### src/rtl/rfrac_pkg.sv
// Shared types and the converter-word to Q32.32 mapping used by the output buffer.
// Saturating Q32.32 conversion and counter helpers.
package rfrac_pkg;

    localparam logic [63:0] Q32_MAX = 64'h7FFF_FFFF_FFFF_FFFF;
    localparam logic [63:0] Q32_MIN = 64'h8000_0000_0000_0000;

    typedef struct packed {
        logic [63:0] data;
        logic        sat;
    } rfrac_q32_t;

    // ov carries the converter's own overflow flags.
    // Magnitude overflow is detected here: a negative word may reach exactly 2^63.
    function automatic rfrac_q32_t rfrac_to_q32(input logic        sign,
                                                input logic [63:0] mag,
                                                input logic        ov);
        rfrac_q32_t r;
        logic       mag_ov;
        mag_ov = sign ? (mag > Q32_MIN) : mag[63];
        r.sat  = ov | mag_ov;
        if (r.sat) begin
            r.data = sign ? Q32_MIN : Q32_MAX;
        end else begin
            r.data = sign ? (~mag + 64'd1) : mag;
        end
        return r;
    endfunction

    function automatic logic [15:0] sat_inc16(input logic [15:0] v, input logic en);
        return (en && (v != 16'hFFFF)) ? v + 16'd1 : v;
    endfunction

endpackage

### src/rtl/rfrac_sync_fifo.sv
// First-word-fall-through synchronous FIFO with wrap-bit pointers and a
// registered occupancy count and almost-full flag.
module rfrac_sync_fifo #(
    parameter int  DEPTH     = 8,
    parameter int  AF_MARGIN = 2,
    parameter type T         = logic [7:0]
) (
    input  logic                   clk,
    input  logic                   aclr_n,
    input  logic                   push,
    input  logic                   pop,
    input  T                       wr_data,
    output T                       rd_data,
    output logic                   full,
    output logic                   empty,
    output logic [$clog2(DEPTH):0] count,
    output logic                   almost_full
);

    localparam int AW       = $clog2(DEPTH);
    localparam int CW       = AW + 1;
    localparam int AF_LEVEL = DEPTH - AF_MARGIN;

    if (DEPTH < 2 || (DEPTH & (DEPTH - 1)) != 0) begin : g_bad_depth
        $error("rfrac_sync_fifo: DEPTH must be a power of two and at least 2");
    end

    T              mem [DEPTH];
    logic [AW:0]   wr_ptr;
    logic [AW:0]   rd_ptr;
    logic [CW-1:0] count_nxt;
    logic          wr_en;
    logic          rd_en;

    assign empty   = (wr_ptr == rd_ptr);
    assign full    = (wr_ptr[AW] != rd_ptr[AW]) && (wr_ptr[AW-1:0] == rd_ptr[AW-1:0]);
    assign rd_en   = pop & ~empty;
    // A full FIFO still accepts a write when the head leaves in the same cycle.
    assign wr_en   = push & (~full | rd_en);
    assign rd_data = mem[rd_ptr[AW-1:0]];

    // NOTE: every path assigns count_nxt first so no latch is inferred.
    always_comb begin
        count_nxt = count;
        case ({wr_en, rd_en})
            2'b10:   count_nxt = count + 1'b1;
            2'b01:   count_nxt = count - 1'b1;
            default: count_nxt = count;
        endcase
    end

    // NOTE: state registers use non-blocking assignment so all flops update together.
    always_ff @(posedge clk or negedge aclr_n) begin
        if (!aclr_n) begin
            wr_ptr      <= '0;
            rd_ptr      <= '0;
            count       <= '0;
            almost_full <= 1'b0;
        end else begin
            if (wr_en) wr_ptr <= wr_ptr + 1'b1;
            if (rd_en) rd_ptr <= rd_ptr + 1'b1;
            count       <= count_nxt;
            almost_full <= (count_nxt >= CW'(AF_LEVEL));
        end
    end

    // NOTE: storage is deliberately not reset; empty gates everything read from it.
    always_ff @(posedge clk) begin
        if (wr_en) mem[wr_ptr[AW-1:0]] <= wr_data;
    end

endmodule

### src/rtl/rfrac_q32_out_buf.sv
// Output stage behind the RNS-to-fractional converter: saturating Q32.32
// conversion, one register stage, and a valid/ready FIFO with event counters.
module rfrac_q32_out_buf
    import rfrac_pkg::*;
#(
    parameter int DEPTH     = 8,
    parameter int AF_MARGIN = 2
) (
    input  logic                   clk,
    input  logic                   aclr_n,
    input  logic                   datavalid_in,
    input  logic                   sign_in,
    input  logic [15:0]            b3_in,
    input  logic [15:0]            b2_in,
    input  logic [15:0]            b1_in,
    input  logic [15:0]            b0_in,
    input  logic                   ov1_in,
    input  logic [17:0]            ov2_in,
    output logic                   m_valid,
    input  logic                   m_ready,
    output logic [63:0]            m_data,
    output logic                   m_sat,
    output logic                   almost_full,
    output logic [$clog2(DEPTH):0] fifo_count,
    output logic [15:0]            sat_cnt,
    output logic [15:0]            drop_cnt
);

    rfrac_q32_t conv;
    rfrac_q32_t s1_q;
    rfrac_q32_t head;
    logic       s1_valid;
    logic       fifo_full;
    logic       fifo_empty;
    logic       pop;
    logic       drop;

    assign conv = rfrac_to_q32(sign_in, {b3_in, b2_in, b1_in, b0_in},
                               ov1_in | (|ov2_in));

    always_ff @(posedge clk or negedge aclr_n) begin
        if (!aclr_n) begin
            s1_valid <= 1'b0;
            s1_q     <= '0;
        end else begin
            s1_valid <= datavalid_in;
            if (datavalid_in) s1_q <= conv;
        end
    end

    rfrac_sync_fifo #(
        .DEPTH     (DEPTH),
        .AF_MARGIN (AF_MARGIN),
        .T         (rfrac_q32_t)
    ) u_fifo (
        .clk         (clk),
        .aclr_n      (aclr_n),
        .push        (s1_valid),
        .pop         (m_ready),
        .wr_data     (s1_q),
        .rd_data     (head),
        .full        (fifo_full),
        .empty       (fifo_empty),
        .count       (fifo_count),
        .almost_full (almost_full)
    );

    assign m_valid = ~fifo_empty;
    assign m_data  = m_valid ? head.data : '0;
    assign m_sat   = m_valid & head.sat;
    assign pop     = m_valid & m_ready;
    assign drop    = s1_valid & fifo_full & ~pop;

    // Saturation is counted at the S1 write even if the word is then dropped.
    always_ff @(posedge clk or negedge aclr_n) begin
        if (!aclr_n) begin
            sat_cnt  <= '0;
            drop_cnt <= '0;
        end else begin
            sat_cnt  <= sat_inc16(sat_cnt, s1_valid & s1_q.sat);
            drop_cnt <= sat_inc16(drop_cnt, drop);
        end
    end

endmodule

### config.mk
export PLATFORM = asap7
export DESIGN_NAME = rfrac_q32_out_buf
export DESIGN_NICKNAME = d
export VERILOG_FILES = /design/src/rtl/rfrac_pkg.sv /design/src/rtl/rfrac_sync_fifo.sv /design/src/rtl/rfrac_q32_out_buf.sv
export SDC_FILE = /design/constraint.sdc
export NUM_CORES = 1
export LEC_CHECK = 0
export BUFFER_PORTS_ARGS = -buffer_cell BUFx4_ASAP7_75t_R
export CORE_MARGIN = 0.75
export CORE_UTILIZATION = 40
export CORNER = TC
export CTS_CLUSTER_SIZE = 25
export DETAILED_ROUTE_END_ITERATION = 7
export GPL_ROUTABILITY_DRIVEN = 0
export HOLD_SLACK_MARGIN = 15.0
export PLACE_DENSITY = 0.64
export RECOVER_POWER = 25
export SYNTH_ARGS = -nofsm -noshare
export SYNTH_HDL_FRONTEND = slang
export SYNTH_HIERARCHICAL = 1
export SYNTH_MINIMUM_KEEP_SIZE = 0
export SYNTH_SLANG_ARGS = --single-unit
### constraint.sdc
# times in ps, capacitances in fF
create_clock -name clk -period 480 [get_ports clk]
set_input_delay 48 -clock clk [delete_from_list [all_inputs] [get_ports clk]]
set_output_delay 48 -clock clk [all_outputs]
set_load 10 [all_outputs]
### asap7_excerpts/config.mk
# From asap7/config.mk (excerpt)
# A value set with ?= is a default, which the design's own settings replace.
export DONT_USE_CELLS          = *x1p*_ASAP7* *xp*_ASAP7*
export DONT_USE_CELLS          += SDF* ICG*
export IO_PLACER_H             ?= M4
export IO_PLACER_V             ?= M5
export PLACE_DENSITY ?= 0.60
export MIN_ROUTING_LAYER       ?= M2
export MIN_CLK_ROUTING_LAYER   ?= M4
export MAX_ROUTING_LAYER       ?= M7
### asap7_excerpts/tech.lef
# From asap7/lef/asap7_tech_1x_201209.lef (excerpt)
LAYER M1
  TYPE ROUTING ;
  DIRECTION VERTICAL ;
  PITCH 0.036 ;
  WIDTH 0.018 ;
END M1
LAYER M2
  TYPE ROUTING ;
  DIRECTION HORIZONTAL ;
  WIDTH 0.018 ;
  PITCH 0.045 0.036 ;
END M2
LAYER M3
  TYPE ROUTING ;
  DIRECTION VERTICAL ;
  PITCH 0.036 ;
  WIDTH 0.018 ;
END M3
LAYER M4
  TYPE ROUTING ;
  DIRECTION HORIZONTAL ;
  PITCH 0.048 ;
  WIDTH 0.024 ;
END M4
LAYER M5
  TYPE ROUTING ;
  DIRECTION VERTICAL ;
  PITCH 0.048 ;
  WIDTH 0.024 ;
END M5
LAYER M6
  TYPE ROUTING ;
  DIRECTION HORIZONTAL ;
  PITCH 0.064 ;
  WIDTH 0.032 ;
END M6
LAYER M7
  TYPE ROUTING ;
  DIRECTION VERTICAL ;
  PITCH 0.064 ;
  WIDTH 0.032 ;
  TYPE ROUTING ;
  DIRECTION VERTICAL ;
END M7
# From asap7/lef/asap7sc7p5t_28_R_1x_220121a.lef (excerpt)
SITE asap7sc7p5t
  CLASS CORE ;
  SIZE 0.054 BY 0.270 ;
END asap7sc7p5t
### asap7_excerpts/setRC.tcl
# From asap7/setRC.tcl (excerpt)
# kohm/um and fF/um, for estimates until the routed wires are extracted.
set_layer_rc -layer M2 -resistance 4.62311E-02 -capacitance 1.84542E-01
set_layer_rc -layer M3 -resistance 3.63251E-02 -capacitance 1.53955E-01
set_layer_rc -layer M4 -resistance 2.03083E-02 -capacitance 1.89434E-01
set_layer_rc -layer M5 -resistance 1.93005E-02 -capacitance 1.71593E-01
set_layer_rc -layer M6 -resistance 1.18619E-02 -capacitance 1.76146E-01
set_layer_rc -layer M7 -resistance 1.25311E-02 -capacitance 1.47030E-01
set_wire_rc -signal -resistance 3.23151E-02 -capacitance 1.73323E-01
set_wire_rc -clock -resistance 5.13971E-02 -capacitance 1.44549E-01
### asap7_excerpts/cells.lib
/* Parts of the Liberty data used for synthesis and timing (excerpt, values as in the source). It
   holds, for a selection of cell families, the type with the most instances after synthesis of the
   first run. Some cells of the worst setup path after layout of the first run are included. Some of
   that path's arcs have their delay table, with only the index points near the path's slews and
   loads. Of an arc's conditions, only those that set its delay on the path are kept. Further tables
   are examples, with their first few index points only. Units and nominal conditions, the same in
   each file, are given once. Other cells, attributes and tables are omitted. */
/* asap7/lib/NLDM/asap7sc7p5t_AO_RVT_TT_nldm_211120.lib.gz */
library (asap7sc7p5t_AO_RVT_TT_nldm_211120) {
  delay_model : table_lookup;
  capacitive_load_unit (1,ff);
  leakage_power_unit : "1pW";
  time_unit : "1ps";
  voltage_unit : "1V";
  input_threshold_pct_fall : 50;
  input_threshold_pct_rise : 50;
  nom_temperature : 25;
  nom_voltage : 0.7;
  output_threshold_pct_fall : 50;
  output_threshold_pct_rise : 50;
  slew_lower_threshold_pct_fall : 10;
  slew_lower_threshold_pct_rise : 10;
  slew_upper_threshold_pct_fall : 90;
  slew_upper_threshold_pct_rise : 90;
  operating_conditions (PVT_0P7V_25C) {
    process : 1;
    temperature : 25;
    voltage : 0.7;
  }
  power_lut_template (power_template_7x7_x1) {
    variable_1 : input_transition_time;
    variable_2 : total_output_net_capacitance;
  }
  cell (AO21x1_ASAP7_75t_R) {
    area : 0.08748;
    leakage_power () {
      value : 121.333;
    }
    pin (Y) {
      direction : output;
      function : "(A1 * A2) + (B)";
      internal_power () {
        related_pin : "B";
        when : "(!A1 * !A2)";
        rise_power (power_template_7x7_x1) {
          index_1 ("5, 10, 20");
          index_2 ("0.72, 1.44");
          values ( \
            "0.101072, 0.105126", \
            "0.096912, 0.100737", \
            "0.092836, 0.0960597" \
          );
        }
      }
    }
    pin (A1) {
      direction : input;
      capacitance : 0.556025;
    }
    pin (A2) {
      direction : input;
      capacitance : 0.57002;
    }
    pin (B) {
      direction : input;
      capacitance : 0.570737;
    }
  }
}
/* asap7/lib/NLDM/asap7sc7p5t_INVBUF_RVT_TT_nldm_220122.lib.gz */
library (asap7sc7p5t_INVBUF_RVT_TT_nldm_211120) {
  lu_table_template (delay_template_7x7_x1) {
    variable_1 : input_net_transition;
    variable_2 : total_output_net_capacitance;
  }
  cell (BUFx12_ASAP7_75t_R) {
    area : 0.23328;
    pin (Y) {
      direction : output;
      function : "A";
      timing () {
        related_pin : "A";
        timing_sense : positive_unate;
        timing_type : combinational;
        cell_rise (delay_template_7x7_x1) {
          index_1 ("20, 40, 80");
          index_2 ("5.76, 11.52, 23.04");
          values ( \
            "26.6347, 29.5293, 34.3983", \
            "33.1386, 36.0711, 40.9233", \
            "42.6344, 45.7617, 50.7969" \
          );
        }
      }
    }
    pin (A) {
      direction : input;
      capacitance : 1.20393;
    }
  }
  cell (BUFx6f_ASAP7_75t_R) {
    area : 0.1458;
    pin (Y) {
      direction : output;
      function : "A";
      timing () {
        related_pin : "A";
        timing_sense : positive_unate;
        timing_type : combinational;
        cell_rise (delay_template_7x7_x1) {
          index_1 ("10, 20, 40");
          index_2 ("2.88, 5.76");
          values ( \
            "16.4199, 18.8364", \
            "19.7255, 22.1322", \
            "24.7103, 27.1907" \
          );
        }
      }
    }
    pin (A) {
      direction : input;
      capacitance : 1.20287;
    }
  }
}
/* asap7/lib/NLDM/asap7sc7p5t_OA_RVT_TT_nldm_211120.lib.gz */
library (asap7sc7p5t_OA_RVT_TT_nldm_211120) {
  lu_table_template (delay_template_7x7_x1) {
    variable_1 : input_net_transition;
    variable_2 : total_output_net_capacitance;
  }
  cell (OA211x2_ASAP7_75t_R) {
    area : 0.11664;
    pin (Y) {
      direction : output;
      function : "(A1 * B * C) + (A2 * B * C)";
      timing () {
        related_pin : "B";
        timing_sense : positive_unate;
        timing_type : combinational;
        when : "(A1 * A2 * C)";
        cell_fall (delay_template_7x7_x1) {
          index_1 ("5, 10, 20");
          index_2 ("1.44, 2.88, 5.76");
          values ( \
            "35.09, 39.0991, 45.5272", \
            "36.8354, 40.8781, 47.2683", \
            "40.1358, 44.159, 50.5925" \
          );
        }
      }
    }
    pin (A1) {
      direction : input;
      capacitance : 0.488092;
    }
    pin (A2) {
      direction : input;
      capacitance : 0.516908;
    }
    pin (B) {
      direction : input;
      capacitance : 0.393812;
    }
    pin (C) {
      direction : input;
      capacitance : 0.404454;
    }
  }
}
/* asap7/lib/NLDM/asap7sc7p5t_SEQ_RVT_TT_nldm_220123.lib */
library (asap7sc7p5t_SEQ_RVT_TT_nldm_220123) {
  lu_table_template (delay_template_7x7) {
    variable_1 : input_net_transition;
    variable_2 : total_output_net_capacitance;
  }
  power_lut_template (passive_power_template_7x1) {
    variable_1 : input_transition_time;
  }
  cell (DFFASRHQNx1_ASAP7_75t_R) {
    area : 0.37908;
    pin (QN) {
      direction : output;
      function : "IQN";
      timing () {
        related_pin : "CLK";
        timing_sense : non_unate;
        timing_type : rising_edge;
        cell_rise (delay_template_7x7) {
          index_1 ("10, 20");
          index_2 ("2.88, 5.76, 11.52");
          values ( \
            "66.7304, 80.8384, 105.117", \
            "70.0939, 84.197, 108.496" \
          );
        }
      }
    }
    pin (CLK) {
      direction : input;
      capacitance : 0.462899;
    }
    pin (D) {
      direction : input;
      capacitance : 0.561679;
    }
    pin (RESETN) {
      direction : input;
      capacitance : 0.73979;
    }
    pin (SETN) {
      direction : input;
      capacitance : 1.07945;
    }
    ff (IQN,IQNN) {
      clear : "!SETN";
      clocked_on : "CLK";
      next_state : "!D";
      preset : "!RESETN";
    }
  }
  cell (DFFHQNx1_ASAP7_75t_R) {
    area : 0.2916;
    leakage_power () {
      value : 229.737;
    }
    pin (QN) {
      direction : output;
      function : "IQN";
    }
    pin (CLK) {
      direction : input;
      capacitance : 0.474736;
      internal_power () {
        when : "(!D * !QN)";
        fall_power (passive_power_template_7x1) {
          index_1 ("5, 10");
          values ( \
            "0.573837, 0.570405" \
          );
        }
      }
    }
    pin (D) {
      direction : input;
      capacitance : 0.558822;
    }
    ff (IQN,IQNN) {
      clocked_on : "CLK";
      next_state : "!D";
    }
  }
}
/* asap7/lib/NLDM/asap7sc7p5t_SIMPLE_RVT_TT_nldm_211120.lib.gz */
library (asap7sc7p5t_SIMPLE_RVT_TT_nldm_211120) {
  lu_table_template (delay_template_7x7_x1) {
    variable_1 : input_net_transition;
    variable_2 : total_output_net_capacitance;
  }
  cell (AND2x2_ASAP7_75t_R) {
    area : 0.08748;
    pin (Y) {
      direction : output;
      function : "(A * B)";
      timing () {
        related_pin : "B";
        timing_sense : positive_unate;
        timing_type : combinational;
        cell_fall (delay_template_7x7_x1) {
          index_1 ("10, 20, 40");
          index_2 ("1.44, 2.88");
          values ( \
            "20.6979, 23.8095", \
            "24.3725, 27.4639", \
            "30.8326, 34.0313" \
          );
        }
      }
    }
    pin (A) {
      direction : input;
      capacitance : 0.483326;
    }
    pin (B) {
      direction : input;
      capacitance : 0.526322;
    }
  }
  cell (NAND2x1_ASAP7_75t_R) {
    area : 0.08748;
    leakage_power () {
      value : 91.2355;
    }
    pin (Y) {
      direction : output;
      function : "(!A) + (!B)";
      timing () {
        related_pin : "B";
        timing_sense : negative_unate;
        timing_type : combinational;
        cell_fall (delay_template_7x7_x1) {
          index_1 ("10, 20, 40");
          index_2 ("0.72, 1.44, 2.88");
          values ( \
            "8.14373, 10.2745, 14.4145", \
            "10.2158, 13.1088, 17.7457", \
            "12.9037, 16.8992, 23.1671" \
          );
        }
      }
    }
    pin (A) {
      direction : input;
      capacitance : 0.990183;
    }
    pin (B) {
      direction : input;
      capacitance : 0.990331;
    }
  }
  cell (NOR2x1_ASAP7_75t_R) {
    area : 0.08748;
    leakage_power () {
      value : 82.0628;
    }
    pin (Y) {
      direction : output;
      function : "(!A * !B)";
    }
    pin (A) {
      direction : input;
      capacitance : 1.00136;
    }
    pin (B) {
      direction : input;
      capacitance : 1.01718;
    }
  }
  cell (OR3x1_ASAP7_75t_R) {
    area : 0.08748;
    pin (Y) {
      direction : output;
      function : "(A) + (B) + (C)";
      timing () {
        related_pin : "C";
        timing_sense : positive_unate;
        timing_type : combinational;
        cell_fall (delay_template_7x7_x1) {
          index_1 ("5, 10, 20");
          index_2 ("0.72, 1.44");
          values ( \
            "27.9606, 31.5357", \
            "29.074, 32.6708", \
            "31.1625, 34.7543" \
          );
        }
      }
    }
    pin (A) {
      direction : input;
      capacitance : 0.591509;
    }
    pin (B) {
      direction : input;
      capacitance : 0.553062;
    }
    pin (C) {
      direction : input;
      capacitance : 0.553348;
    }
  }
}
=== Word level (Yosys, flattened, before mapping) ===
Memories as Yosys holds them, arrays and structs flattened.
Cells that the tools add are included.

* Bitwise gates (word level): 13
* Add/sub/neg operators: 7
* Magnitude comparators: 2
* Mux-type cells: 8
* Equality and inequality tests: 7
* Reduce and logical (&&, ||, !) cells: 4

{| class="wikitable"
|+ Operator list
! kind !! number
|-
| $mux 64 || 4
|-
| $add 64x1->64 const B || 1
|-
| $gt 64x64->1 const B || 1
|-
| $not 64->64 || 1
|-
| $add 16x1->16 const B || 2
|-
| $ne 16x16->1 const B || 2
|-
| $reduce_or 18->1 || 1
|-
| $add 4x1->4 const B || 3
|-
| $pmux 4 s2 || 1
|-
| $and 1x1->1 || 6
|-
| $eq 4x4->1 || 1
|-
| $ge 4x3->1 const B || 1
|-
| $sub 4x1->4 const B || 1
|-
| $eq 3x3->1 || 1
|-
| $logic_and 1x1->1 || 3
|-
| $mux 1 || 3
|-
| $not 1->1 || 3
|-
| $or 1x1->1 || 3
|-
| $eq 2x1->1 const B || 1
|-
| $eq 2x2->1 const B || 1
|-
| $ne 1x1->1 || 1
|}

* Bits of input ports: 88
* Register bits: 111
* Memories kept: 1
* Bits in writable memories: 520

{| class="wikitable"
|+ Memory list
! name !! words !! bits a word !! read ports !! clocked after Yosys merged registers in !! wr ports !! line !! text
|-
| u_fifo.mem || 8 || 65 || 1 || 0 || 1 || rfrac_sync_fifo.sv:28 || <nowiki>T mem [DEPTH];</nowiki>
|}

=== Longest topological paths before layout ===
Gate-level depths: netlist of the first run.

* Depth in word-level cells: 8
* Gate-level depth with buffers: 11
* Gate-level depth less buffers: 10

=== Hierarchy ===
The synthesis of the first run kept the hierarchy.

{| class="wikitable"
|+ Modules (own cells, without submodules)
! module !! cells an instance !! instances !! area each (um^2)
|-
| rfrac_sync_fifo || 2849 || 1 || 359.995
|-
| rfrac_q32_out_buf || 822 || 1 || 105.603
|}

=== Worst setup path before layout of the first run ===
OpenSTA, ideal clock, no wires.

* Path type: reg-to-reg
* From: reg u_fifo.wr_ptr[0]
* To: reg u_fifo.almost_full
* Stages on the path, launching flop included: 12
* Data required time: 471.3 ps
* Library setup time: 8.7 ps
* Clock period less this slack: 410.9 ps
* Arrival time: 402.2 ps
* Buffers on the path: 2
* Setup slack: 69.1 ps
* Cells stage by stage: DFFASRHQNx1 -> BUFx4f -> XOR2x2 -> OR4x2 -> AND3x2 -> INVx2 -> FAx1 -> OR2x2 -> OA211x2 -> AO221x1 -> BUFx2 -> AO32x1

* Word-level cells in the longest chain between the ends: 8
* Elaborated cells between the ends (all ways): 12
* Those cells by class: 1 x order compare; 4 x eq/ne; 1 x mux; 5 x bitwise; 1 x reduce/logical

{| class="wikitable"
|+ RTL lines
! what !! line !! text
|-
| start, declared || rfrac_sync_fifo.sv:29 || <nowiki>logic [AW:0] wr_ptr;</nowiki>
|-
| start signal, assigned || rfrac_sync_fifo.sv:60 || <nowiki>if (wr_en) wr_ptr <= wr_ptr + 1'b1;</nowiki>
|-
| $eq 4x4->1 or $eq 3x3->1 (tied branches) || rfrac_sync_fifo.sv:35, rfrac_sync_fifo.sv:36 ||
|-
| $not 1->1 or $logic_and 1x1->1 (tied branches) || rfrac_sync_fifo.sv:37, rfrac_sync_fifo.sv:36 ||
|-
| $and 1x1->1 or $not 1->1 (tied branches) || rfrac_sync_fifo.sv:37, rfrac_sync_fifo.sv:39 ||
|-
| $or 1x1->1 || rfrac_sync_fifo.sv:39 || <nowiki>assign wr_en = push & (~full | rd_en);</nowiki>
|-
| $and 1x1->1 || rfrac_sync_fifo.sv:39 ||
|-
| $eq 2x1->1 or $eq 2x2->1 (tied branches) || rfrac_sync_fifo.sv:45 || <nowiki>case ({wr_en, rd_en})</nowiki>
|-
| $pmux 4 s2 * || rfrac_sync_fifo.sv:45 ||
|-
| named net u_fifo.count_nxt[1] || rfrac_sync_fifo.sv:31 || <nowiki>logic [CW-1:0] count_nxt;</nowiki>
|-
| $ge 4x3->1 * || rfrac_sync_fifo.sv:63 || <nowiki>almost_full <= (count_nxt >= CW'(AF_LEVEL));</nowiki>
|-
| end signal, assigned || rfrac_sync_fifo.sv:63 ||
|-
| end, declared || rfrac_sync_fifo.sv:17 || <nowiki>output logic almost_full</nowiki>
|}

The timed path passes the listed nets; every way through them passes the cells marked *.
A chain may end at the register's enable or synchronous reset.

=== The excerpt's cells in the synthesized netlist of the first run ===
{| class="wikitable"
|+ Instances and area
! cell !! number !! area (um^2)
|-
| DFFHQNx1 || 520 || 151.632
|-
| AO21x1 || 512 || 44.790
|-
| NAND2x1 || 417 || 36.479
|-
| NOR2x1 || 408 || 35.692
|-
| OA211x2 || 225 || 26.244
|-
| OR3x1 || 128 || 11.197
|-
| DFFASRHQNx1 || 111 || 42.078
|-
| AND2x2 || 86 || 7.523
|-
| BUFx6f || 25 || 3.645
|-
| other types (34) || 1239 || 106.317
|-
| total || 3671 || 465.598
|}

=== Cell delays on the worst setup path of the routed design of the first run ===
Extracted parasitics: loads include the wires, and delays are computed at the effective capacitance, not at the whole load.

* Path type: reg-to-output
* Clock arrival at the launching flip-flop: 100.7 ps

{| class="wikitable"
|+ Arcs
! cell !! arc !! transitions !! wire delay to the input (ps) !! slew at the input (ps) !! load (fF) !! arc delay (ps)
|-
| DFFASRHQNx1 || CLK to QN || rise to rise || 0.0 || 16.1 || 3.80 || 73.1
|-
| BUFx12 || A to Y || rise to rise || 0.3 || 48.2 || 7.92 || 36.1
|-
| BUFx12f || A to Y || rise to rise || 0.3 || 14.7 || 22.17 || 22.7
|-
| BUFx6f || A to Y || rise to rise || 2.2 || 25.9 || 4.73 || 22.3
|-
| BUFx16f || A to Y || rise to rise || 1.1 || 12.8 || 15.05 || 22.3
|-
| NAND2x1 || B to Y || rise to fall || 1.2 || 16.6 || 0.45 || 8.5
|-
| OA211x2 || B to Y || fall to fall || 0.0 || 9.1 || 0.70 || 34.5
|-
| OR3x1 || C to Y || fall to fall || 0.1 || 13.9 || 0.90 || 30.8
|-
| OA21x2 || B to Y || fall to fall || 0.1 || 14.8 || 2.22 || 21.9
|-
| AND2x2 || B to Y || fall to fall || 0.5 || 17.8 || 1.32 || 23.3
|-
| BUFx6f || A to Y || fall to fall || 0.1 || 10.2 || 10.18 || 22.3
|}

* Arrival time: 425.4 ps
* Data required time: 432.0 ps
* Setup slack: 6.6 ps

==> results.txt, run 1 <==
Total track usage -> 0.0978
Final core occ -> 0.446
R2R cell count -> 11
Port Buf Inserts -> 190
Most common cell on crit path -> BUFx6f
Number of fill cells in the layout -> 5,630
First drt pass iteration count -> 4
Maximum Capacitance Violations -> 0
Final hold violation count -> 0
RSZ-0062 raised after global routing -> yes
FF+latch count, synth -> 631
Cell with the most instances after synthesis -> DFFHQNx1
Drt drc -> 0
Routed len/inst -> 2.53 um
Slowest cell delay on critical path -> 73 ps
Clock buffer depth -> 3
Layout Nets -> 4,020
Register area share after synthesis -> 0.416
Finished Cell Area -> 517 um^2
Die Y-Extent -> 35.6 um
Net load switching power -> 0.00399 W
Synth top area share -> 0.326
Top FF cell, synth -> DFFHQNx1
CTS tree -> built
Total number of vias -> 32,000
Synth cell count leaders -> DFFHQNx1 (520), AO21x1 (512), NAND2x1 (417), NOR2x1 (408), INVx1 (404)
CTS Buf Count -> 37
Sequential Power Share -> 0.320
Yosys Warn Count -> 33
Peak supply drop -> 8.07 mV
Iteration-0 DRC Markers -> 838
Status -> completed
Critical path peak fanout -> 11
Layout cell share with drive strength beyond 1 -> 0.305
Final HPWL DP -> 6350 um
Worst setup EP type -> output pin
Slowest-stage cell, CP -> DFFASRHQNx1
Area after DPL -> 484 um^2
Global route total overflow -> 0
CP Launch Type -> register
ANT cells -> 0
CTS Sinks -> 631
Final Critical Period -> 473 ps
Data arrival, critical path -> 425 ps
Final wirelength -> 10,800 um
Core Region -> 1160 um^2
Synth top area cells -> DFFHQNx1 (33%), AO21x1 (9.6%), DFFASRHQNx1 (9.0%), NAND2x1 (7.8%), NOR2x1 (7.7%)
Total die area -> 1270 um^2
DIE WIDTH -> 35.6 um
CP Cell Sequence -> BUFx12 > BUFx12f > BUFx6f > BUFx16f > NAND2x1 > OA211x2 > OR3x1 > OA21x2 > AND2x2 > BUFx6f
Leak Pwr -> 416 nW
Worst Hold Path Cells -> 5
Pint -> 0.00625 W
Clk network pwr share -> 0.119
WS Path Type -> register to output pin
Slew of the pin with the lowest slew margin -> 224 ps
Fin. max-slew vios -> 0
Area added between synthesis and finish -> 11.1%
Vias in the first global route -> 28,000
WHS -> 22.1 ps
H-Tree Level Count -> 2
Ratio of final minimum period to clock period -> 0.986
Yosys cell types -> 43
Worst clock skew -> 12.4 ps
Row cnt -> 126
Async S/R FF share, synth -> 0.176
# setup viols final -> 0
Switching Share -> 0.390
Root Buffer Master -> BUFx8
Min-Delay Path Class -> primary input to register
Clock slew at reported path FFs -> 16 ps
Slew HR -> 0.299
Maximum number of pins on one net before global-route repair -> 84
First-pass GRT wire length -> 15,800 um
Combinational Power Share -> 0.561
Antenna-violating nets left -> 0
Num ports -> 191
Synth area leader -> DFFHQNx1
Initial Util -> 0.402
Post-Syn Area per Cell -> 0.127 um^2
Detail-routed via count per cell -> 7.48
Mapped cell area -> 466 um^2
CP Data Required Time -> 432 ps
Synth Instances -> 3,671
Skew-Pair Late Insertion Delay -> 101 ps
Pwr/cell area -> 19,800 nW/um^2
Highest clock rate -> 2.11 GHz
==> logic make-up after synthesis <==
logic type / after synthesis / share of synthesized area
buffers and inverters: 664 / 0.0877
other: 2 / 0.000188
AND/OR/NAND/NOR: 1164 / 0.223
adder cells (fa/ha/maj): 1 / 0.000438
flip-flops: 631 / 0.416
XOR/XNOR: 80 / 0.0276
AO/OA/AOI/OAI: 1129 / 0.245
==> cells in the final DEF (no fill, tap or decap), drive strengths merged <==
cell type,synthesis,final
NOR3,2,2
AOI22,4,4
AO221,17,17
NAND3,5,5
AO32,5,5
XNOR2,62,62
AND4,4,4
NAND2,417,417
AND2,87,87
NOR2,408,408
FA,1,1
OA211,225,225
OAI22,1,1
OA21,308,308
OR3,129,129
AO21,522,522
XOR2,18,18
AND3,18,18
DFFHQN,520,520
OR5,15,15
INV,405,419
OA22,2,2
CKINVDC,0,4
OR2,30,30
OAI21,17,17
DFFASRHQN,111,111
OR4,49,49
AOI221,1,1
OA31,10,10
AOI21,17,17
TIEHI,2,111
BUF,259,421
==> area by class of cell <==
type	count	area (um^2)	share of cell area
clock buffer	50	13.7	0.0264
clock inverter	18	2.67	0.00516
inverter	405	17.9	0.0345
multi-input combinational	2374	231	0.447
sequential	631	194	0.374
tap	316	9.21	0.0178
tie	111	4.86	0.00938
timing repair buffer	371	44.3	0.0855
==> worst paths after layout <==
| path | start | end | slack (ps) |
|---|---|---|---|
| worst max register to register | u_fifo/rd_ptr[1] | drop_cnt[13] | 32 |
| max in group asynchronous | aclr_n | s1_q[35] | 352 |
| min in group asynchronous | aclr_n | s1_q[39] | 53 |
| worst min register to register | s1_q[62] | s1_q[62] | 56 |
| worst max-delay path | u_fifo/rd_ptr[0] | m_data[49] | 7 |
| worst min-delay path | b0_in[3] | s1_q[4] | 22 |
==> through the flow <==
step / setup TNS [ps] / setup slack [ps] / instances / total power (W)
floorplan: 0 / 69.1 / 3780 / 0.00781
global placement: 0 / 28.2 / 4087 / 0.00858
detailed placement: 0 / 28.9 / 4087 / 0.00860
CTS: -0.145 / -0.145 / 4249 / 0.00992
global route: -92.3 / -9.03 / 4276 / 0.0106
finish: 0 / 6.57 / 4276 / 0.0102
==> per-layer routing <==
layer / vias to the layer above / global-route usage / wire [um]
M1: 12500 / - / -
M2: 17800 / 0.257 / 4790
M3: 1579 / 0.188 / 4990
M4: 119 / 0.0195 / 910
M5: 0 / 0.0123 / 138
M6: 0 / 0 / 0
M7: - / 0 / 0
==> repair_timing <==
item	4_1_cts	5_1_grt
resized for setup	36	141
setup buffers	10	9
setup endpoints to repair	66	65
endpoints found under the hold margin	91	0
gates cloned	7	18
hold buffers	77	0
pin swaps	14	49
==> power by group through the flow <==
stage                     sequential (W)  clock, W  combinational (W)
after floorplan                  0.00329         0            0.00452
after global placement           0.00333         0            0.00525
after detailed placement         0.00333         0            0.00527
after CTS                        0.00328   0.00123            0.00541
after global routing             0.00332   0.00127            0.00598
final                            0.00328   0.00122            0.00575
==> worst max-delay path, delay by kind of cell (launching register included) <==
family,cells,cell delay [ps]
buffers and inverters,5,126
flip-flops,1,73
AND/OR/NAND/NOR,3,63
AO/OA/AOI/OAI,2,56
==> flip-flops by register name, summed over array words and instances, names as in the netlist <==
name	cells
drop_cnt	16
s1_q	65
s1_valid	1
sat_cnt	16
u_fifo/almost_full	1
u_fifo/count	4
u_fifo/mem	520
u_fifo/rd_ptr	4
u_fifo/wr_ptr	4
(Power assumes the default switching activity.)
==> run 2, diff against run 1 <==
--- a/config.mk
+++ b/config.mk
@@ -14,7 +14,7 @@
 export GPL_ROUTABILITY_DRIVEN = 0
 export HOLD_SLACK_MARGIN = 15.0
 export PLACE_DENSITY = 0.64
-export RECOVER_POWER = 25
+export RECOVER_POWER = 50
 export SYNTH_ARGS = -nofsm -noshare
 export SYNTH_HDL_FRONTEND = slang
 export SYNTH_HIERARCHICAL = 1
==> run 2 against run 1 <==
Compared with the run above:
- the run now ends with max-slew violations unresolved
- total power about the same
- via count down 0.22%
- routed wire length about the same
- hold slack worse by 0.70 ps
- die area unchanged
- sequential power about the same
- sequential cell count unchanged
- combinational power about the same
- maximum frequency about the same
- critical path type unchanged
- critical endpoint unchanged
- largest cell class unchanged
- highest routed layer unchanged
==> results.txt, run 2 (same netlist as run 1, synthesis figures left out) <==
Die Y-Extent -> 35.6 um (unchanged)
Skew-Pair Late Insertion Delay -> 102 ps (was 101 ps)
Global route total overflow -> 0 (unchanged)
Failing checks -> max-slew violations
Detail-routed via count per cell -> 7.47 (was 7.48)
Routed len/inst -> 2.53 um (about the same)
Largest register FFs -> 520 (unchanged)
Worst clock skew -> 12.7 ps (was 12.4 ps)
Port Buf Inserts -> 190 (unchanged)
Final hold violation count -> 0 (unchanged)
FF/Latch Area -> 194 um^2 (unchanged)
Fin. max-slew vios -> 46 (was 0)
Leak Pwr -> 413 nW (was 416 nW)
Layout cell share with drive strength beyond 1 -> 0.304 (was 0.305)
Most common cell after layout, fill and taps aside -> DFFHQNx1 (unchanged)
# setup viols final -> 0 (unchanged)
CTS Sinks -> 631 (unchanged)
CTS tree -> built (unchanged)
Pwr/cell area -> 19,800 nW/um^2 (about the same)
WL M2 -> 4780 um (was 4790 um)
Total die area -> 1270 um^2 (unchanged)
Num ports -> 191 (unchanged)
Slew of the pin with the lowest slew margin -> 333 ps (was 224 ps)
Clock buffer depth -> 3 (unchanged)
Total number of vias -> 31,900 (was 32,000)
Layout Nets -> 4,020 (unchanged)
WHS -> 21.4 ps (was 22.1 ps)
Highest clock rate -> 2.11 GHz (about the same)
Worst setup EP type -> output pin (unchanged)
CP Data Required Time -> 432 ps (about the same)
Drt drc -> 0 (unchanged)
Uppermost layer routed -> M5 (unchanged)
Iteration-0 DRC Markers -> 791 (was 838)
Root Buffer Master -> BUFx8 (unchanged)
CTS Buf Count -> 37 (unchanged)
Non-Filler Instances -> 4,276 (unchanged)
Clock slew at reported path FFs -> 23 ps (was 16 ps)
Vias in the first global route -> 28,000 (unchanged)
Ratio of final minimum period to clock period -> 0.986 (about the same)
Status -> finished with violations (was completed)
Data arrival, critical path -> 425 ps (about the same)
Area added between synthesis and finish -> 10.9% (was 11.1%)
Min-Delay Path Class -> primary input to register (unchanged)
Footprint of the multi-input gates -> 231 um^2 (about the same)
Final wirelength -> 10,800 um (about the same)
DIE WIDTH -> 35.6 um (unchanged)
Total Power Consumption -> 0.0102 W (about the same)
Peak supply drop -> 8.07 mV (about the same)
Initial Util -> 0.402 (unchanged)
Antenna-violating nets left -> 0 (unchanged)
Core Region -> 1160 um^2 (unchanged)
RSZ-0062 raised after global routing -> yes (unchanged)
R2R setup slack -> 14 ps (was 32 ps)
Placed Cells -> 4,087 (unchanged)
Slew HR -> -0.0400 (was 0.299)
First drt pass iteration count -> 4 (unchanged)
Final Critical Period -> 473 ps (about the same)
H-Tree Level Count -> 2 (unchanged)
Most frequent cells in the layout -> DFFHQNx1 (520), AO21x1 (512), NAND2x1 (415), NOR2x1 (408), INVx1 (399) (unchanged)
Row cnt -> 126 (unchanged)
Final core occ -> 0.446 (about the same)
Number of fill cells in the layout -> 5,645 (was 5,630)
Final HPWL DP -> 6350 um (unchanged)
Critical path peak fanout -> 11 (unchanged)
Total track usage -> 0.0978 (unchanged)
Maximum number of pins on one net before global-route repair -> 84 (unchanged)
M3 wire length -> 4980 um (was 4990 um)
Setup_tns -> 0 ps (unchanged)
First-pass GRT wire length -> 15,800 um (unchanged)
WS Path Type -> register to output pin (unchanged)
Maximum Capacitance Violations -> 0 (unchanged)
ANT cells -> 0 (unchanged)
Length of routed M4 wiring -> 921 um (was 910 um)
CP Launch Type -> register (unchanged)
## run 2: changes by cell type in the layout (fill, tap and decap cells not counted), moves of 2 or more
| cell | before | now |
|---|---|---|
| BUFx2 | 126 | 136 |
| BUFx6f | 59 | 51 |
| AND3x1 | 16 | 18 |
| AND3x2 | 2 | 0 |
| BUFx4 | 97 | 95 |
## run 2: final timing paths
| path | start | to | cells after the start |
|---|---|---|---|
| max | u_fifo/rd_ptr[0] | m_data[49] | 10 |
| min | b0_in[12] | s1_q[13] | 5 |
| max reg2reg | u_fifo/rd_ptr[1] | u_fifo/mem[1][57] | 7 |
| min reg2reg | s1_q[62] | s1_q[62] | 1 |
| max in group asynchronous | aclr_n | s1_q[64] | 5 |
| min in group asynchronous | aclr_n | s1_q[39] | 5 |
## run 2: metrics by stage
| step | instance area (um^2) | setup slack [ps] |
|---|---|---|
| 6_report | 517 | 6.74 |
| 5_1_grt | 517 | -9.03 |
| 4_1_cts | 510 | -0.145 |
| 3_5_place_dp | 484 | 28.9 |
| 3_3_place_gp | 484 | 28.2 |
| 2_1_floorplan | 470 | 69.1 |
## run 2: cell type report
cell class / count / area share
clock inverters: 18 / 0.00517
well taps: 316 / 0.0178
inverters: 405 / 0.0346
tie cells: 111 / 0.00940
multi-input cells: 2374 / 0.447
clock buffers: 50 / 0.0265
repair buffers: 371 / 0.0842
flip-flops and latches: 631 / 0.375
## run 2: per-layer routing
layer  up-vias  global-route usage
M1       12500                   -
M2       17700               0.257
M3        1634               0.188
M4         119              0.0195
M5           0              0.0123
M6           0                   0
M7           -                   0
## run 2: worst max-delay path, stage by stage, from the launching register on
cell	delay [ps]
DFFASRHQNx1	73
BUFx12	36
BUFx12f	23
BUFx6f	22
BUFx16f	22
NAND2x1	9
OA211x2	34
OR3x1	31
OA21x2	22
AND2x2	23
BUFx6f	22
## run 2: timing repair
action | in CTS | in global routing
resized for setup | 36 | 141
pin swaps | 14 | 49
setup buffers | 10 | 9
hold buffers | 77 | 0
endpoints found under the setup margin | 66 | 65
hold endpoints to repair | 91 | 0
gates cloned | 7 | 18
## run 2: power breakdown
| part | switching [W] | internal, W | total, W |
|---|---|---|---|
| Sequential | 0.000515 | 0.00276 | 0.00328 |
| Combinational | 0.00288 | 0.00286 | 0.00574 |
| Clock | 0.000592 | 0.000623 | 0.00122 |
==> run 3, diff against run 2 <==
--- a/config.mk
+++ b/config.mk
@@ -15,6 +15,7 @@
 export HOLD_SLACK_MARGIN = 15.0
 export PLACE_DENSITY = 0.64
 export RECOVER_POWER = 50
+export REMOVE_ABC_BUFFERS = 1
 export SYNTH_ARGS = -nofsm -noshare
 export SYNTH_HDL_FRONTEND = slang
 export SYNTH_HIERARCHICAL = 1
==> run 3 against run 2 <==
Compared with the run above:
- the flow finishes with violations (max-slew violations, negative setup slack)
- combinational power rose by 2%
- largest power group unchanged
- sequential cell count unchanged
- routed wire length up 2.2%
==> results.txt, run 3 (same netlist as run 1, synthesis figures left out) <==
Status -> finished with violations (unchanged)
Failing checks -> max-slew violations, negative setup slack (was max-slew violations)
Port Buf Inserts -> 190 (unchanged)
Vias in the first global route -> 28,000 (about the same)
Initial Util -> 0.402 (unchanged)
Final Critical Period -> 481 ps (was 473 ps)
Iteration-0 DRC Markers -> 784 (was 791)
Layout cell share with drive strength beyond 1 -> 0.307 (was 0.304)
Finished Cell Area -> 522 um^2 (was 517 um^2)
Maximum number of pins on one net before global-route repair -> 85 (was 84)
CTS tree -> built (unchanged)
CP Launch Type -> register (unchanged)
Pint -> 0.00641 W (was 0.00624 W)
Final wirelength -> 11,100 um (was 10,800 um)
Slew HR -> -0.404 (was -0.0400)
Combinational Power Share -> 0.563 (was 0.561)
Highest clock rate -> 2.08 GHz (was 2.11 GHz)
Pwr/cell area -> 19,900 nW/um^2 (was 19,800 nW/um^2)
Clock slew at reported path FFs -> 22 ps (was 23 ps)
Total track usage -> 0.0987 (was 0.0978)
Antenna-violating nets left -> 0 (unchanged)
Crit path buffers/inverters -> 3 (was 5)
Total number of vias -> 32,300 (was 31,900)
Setup_tns -> -1.78 ps (was 0 ps)
Ratio of final minimum period to clock period -> 1.00 (was 0.986)
RSZ-0062 raised after global routing -> yes (unchanged)
Critical path peak fanout -> 38 (was 11)
Final WS setup -> -1.23 ps (was 6.74 ps)
Sequential Power Share -> 0.316 (was 0.320)
Total die area -> 1270 um^2 (unchanged)
Switching Share -> 0.383 (was 0.390)
CTS Sinks -> 631 (unchanged)
Die Y-Extent -> 35.6 um (unchanged)
Length of routed M4 wiring -> 982 um (was 921 um)
WS Path Type -> register to output pin (unchanged)
M3 wire length -> 5010 um (was 4980 um)
DIE WIDTH -> 35.6 um (unchanged)
Largest register FFs -> 520 (unchanged)
Skew-Pair Late Insertion Delay -> 102 ps (about the same)
First-pass GRT wire length -> 15,900 um (was 15,800 um)
Slowest cell delay on critical path -> 66 ps (was 73 ps)
Maximum Capacitance Violations -> 0 (unchanged)
Data arrival, critical path -> 433 ps (was 425 ps)
Net load switching power -> 0.00397 W (was 0.00399 W)
Num ports -> 191 (unchanged)
Peak supply drop -> 6.68 mV (was 8.07 mV)
Worst clock skew -> 12.8 ps (was 12.7 ps)
Global route total overflow -> 0 (unchanged)
Clock buffer depth -> 3 (unchanged)
CTS Buf Count -> 37 (unchanged)
Worst Hold Path Cells -> 5 (unchanged)
CP Data Required Time -> 432 ps (about the same)
Slew of the pin with the lowest slew margin -> 449 ps (was 333 ps)
Detail-routed via count per cell -> 7.53 (was 7.47)
Fin. max-slew vios -> 75 (was 46)
Root Buffer Master -> BUFx8 (unchanged)
Row cnt -> 126 (unchanged)
# setup viols final -> 2 (was 0)
CP Cell Sequence -> BUFx6f > BUFx8 > OA211x2 > OR3x1 > OA21x2 > AND2x2 > BUFx4 (was BUFx12 > BUFx12f > BUFx6f > BUFx16f > NAND2x1 > OA211x2 > OR3x1 > OA21x2 > AND2x2 > BUFx6f)
Final hold violation count -> 0 (unchanged)
Levels on crit path -> 7 (was 10)
Slowest-stage cell, CP -> OA211x2 (was DFFASRHQNx1)
Leak Pwr -> 427 nW (was 413 nW)
H-Tree Level Count -> 2 (unchanged)
Most common cell after layout, fill and taps aside -> DFFHQNx1 (unchanged)
ANT cells -> 0 (unchanged)
Placed Cells -> 4,120 (was 4,087)
Final HPWL DP -> 6930 um (was 6350 um)
Min-Delay Path Class -> primary input to register (unchanged)
Total Power Consumption -> 0.0104 W (was 0.0102 W)
WL M2 -> 4750 um (was 4780 um)
Worst setup EP type -> output pin (unchanged)
Non-Filler Instances -> 4,284 (was 4,276)
Drt drc -> 0 (unchanged)
Area after DPL -> 487 um^2 (was 484 um^2)
Area added between synthesis and finish -> 12.1% (was 10.9%)
Routed len/inst -> 2.58 um (was 2.53 um)
Core Region -> 1160 um^2 (unchanged)
First drt pass iteration count -> 4 (unchanged)
Clk network pwr share -> 0.121 (was 0.119)
Layout Nets -> 4,029 (was 4,020)
Most frequent cells in the layout -> DFFHQNx1 (520), AO21x1 (512), NAND2x1 (415), NOR2x1 (407), INVx1 (400) (was DFFHQNx1 (520), AO21x1 (512), NAND2x1 (415), NOR2x1 (408), INVx1 (399))
R2R cell count -> 12 (was 7)
Crit-path leading delay family -> buffers and inverters (unchanged)
==> run 3: final cells by class <==
class / instances / area, um^2
Multi-Input combinational cell: 2374 / 233
Clock inverter: 15 / 1.78
Clock buffer: 52 / 14.9
Sequential cell: 631 / 194
Timing Repair Buffer: 380 / 46.7
Tie cell: 111 / 4.86
Tap cell: 316 / 9.21
Fill cell: 5809 / 637
Inverter: 405 / 17.9
==> run 3: path summary, 6_finish.rpt <==
check / start / end / slack (ps)
min: b2_in[6] / s1_q[39] / 19
min reg2reg: s1_q[60] / s1_q[60] / 57
max reg2reg: u_fifo/rd_ptr[0] / u_fifo/almost_full / 36
min in group asynchronous: aclr_n / sat_cnt[0] / 63
max: u_fifo/rd_ptr[1] / m_data[26] / -1
max in group asynchronous: aclr_n / s1_q[34] / 267
==> run 3: timing repair <==
action | CTS | global route
endpoints found under the setup margin | 65 | 64
hold buffers | 55 | 0
hold endpoints to repair | 125 | 0
pin swaps | 52 | 33
cloned | 8 | 16
setup buffers | 10 | 9
==> run 3: power groups by stage <==
stage,combinational [W],sequential (W),clock (W)
floorplan,0.00401,0.00340,0
global placement,0.00526,0.00333,0
CTS,0.00555,0.00328,0.00127
finish,0.00585,0.00328,0.00125
global route,0.00608,0.00332,0.00131
detailed placement,0.00528,0.00333,0
==> run 3: through the flow <==
stage / utilization / hold slack (ps) / worst slack (ps)
global route: 0.450 / 16.4 / -15.0
finish: 0.450 / 19.0 / -1.23
global placement: 0.420 / 57.9 / 26.9
detailed placement: 0.420 / 58.0 / 23.2
floorplan: - / 26.8 / -1861
CTS: 0.444 / 15.1 / -5.60
==> run 3: tightest hold or removal path: stages <==
cell and delay (ps):
BUFx4 23, INVx1 12, NAND3x1 14, AND3x1 28, OAI22x1 10
==> run 3: layer usage <==
| layer | global-route usage | vias up | share of wire |
|---|---|---|---|
| M1 | - | 12500 | - |
| M2 | 0.248 | 18100 | 0.43 |
| M3 | 0.188 | 1511 | 0.45 |
| M4 | 0.0285 | 182 | 0.089 |
| M5 | 0.0195 | 0 | 0.028 |
| M6 | 0 | 0 | 0 |
| M7 | 0 | - | 0 |
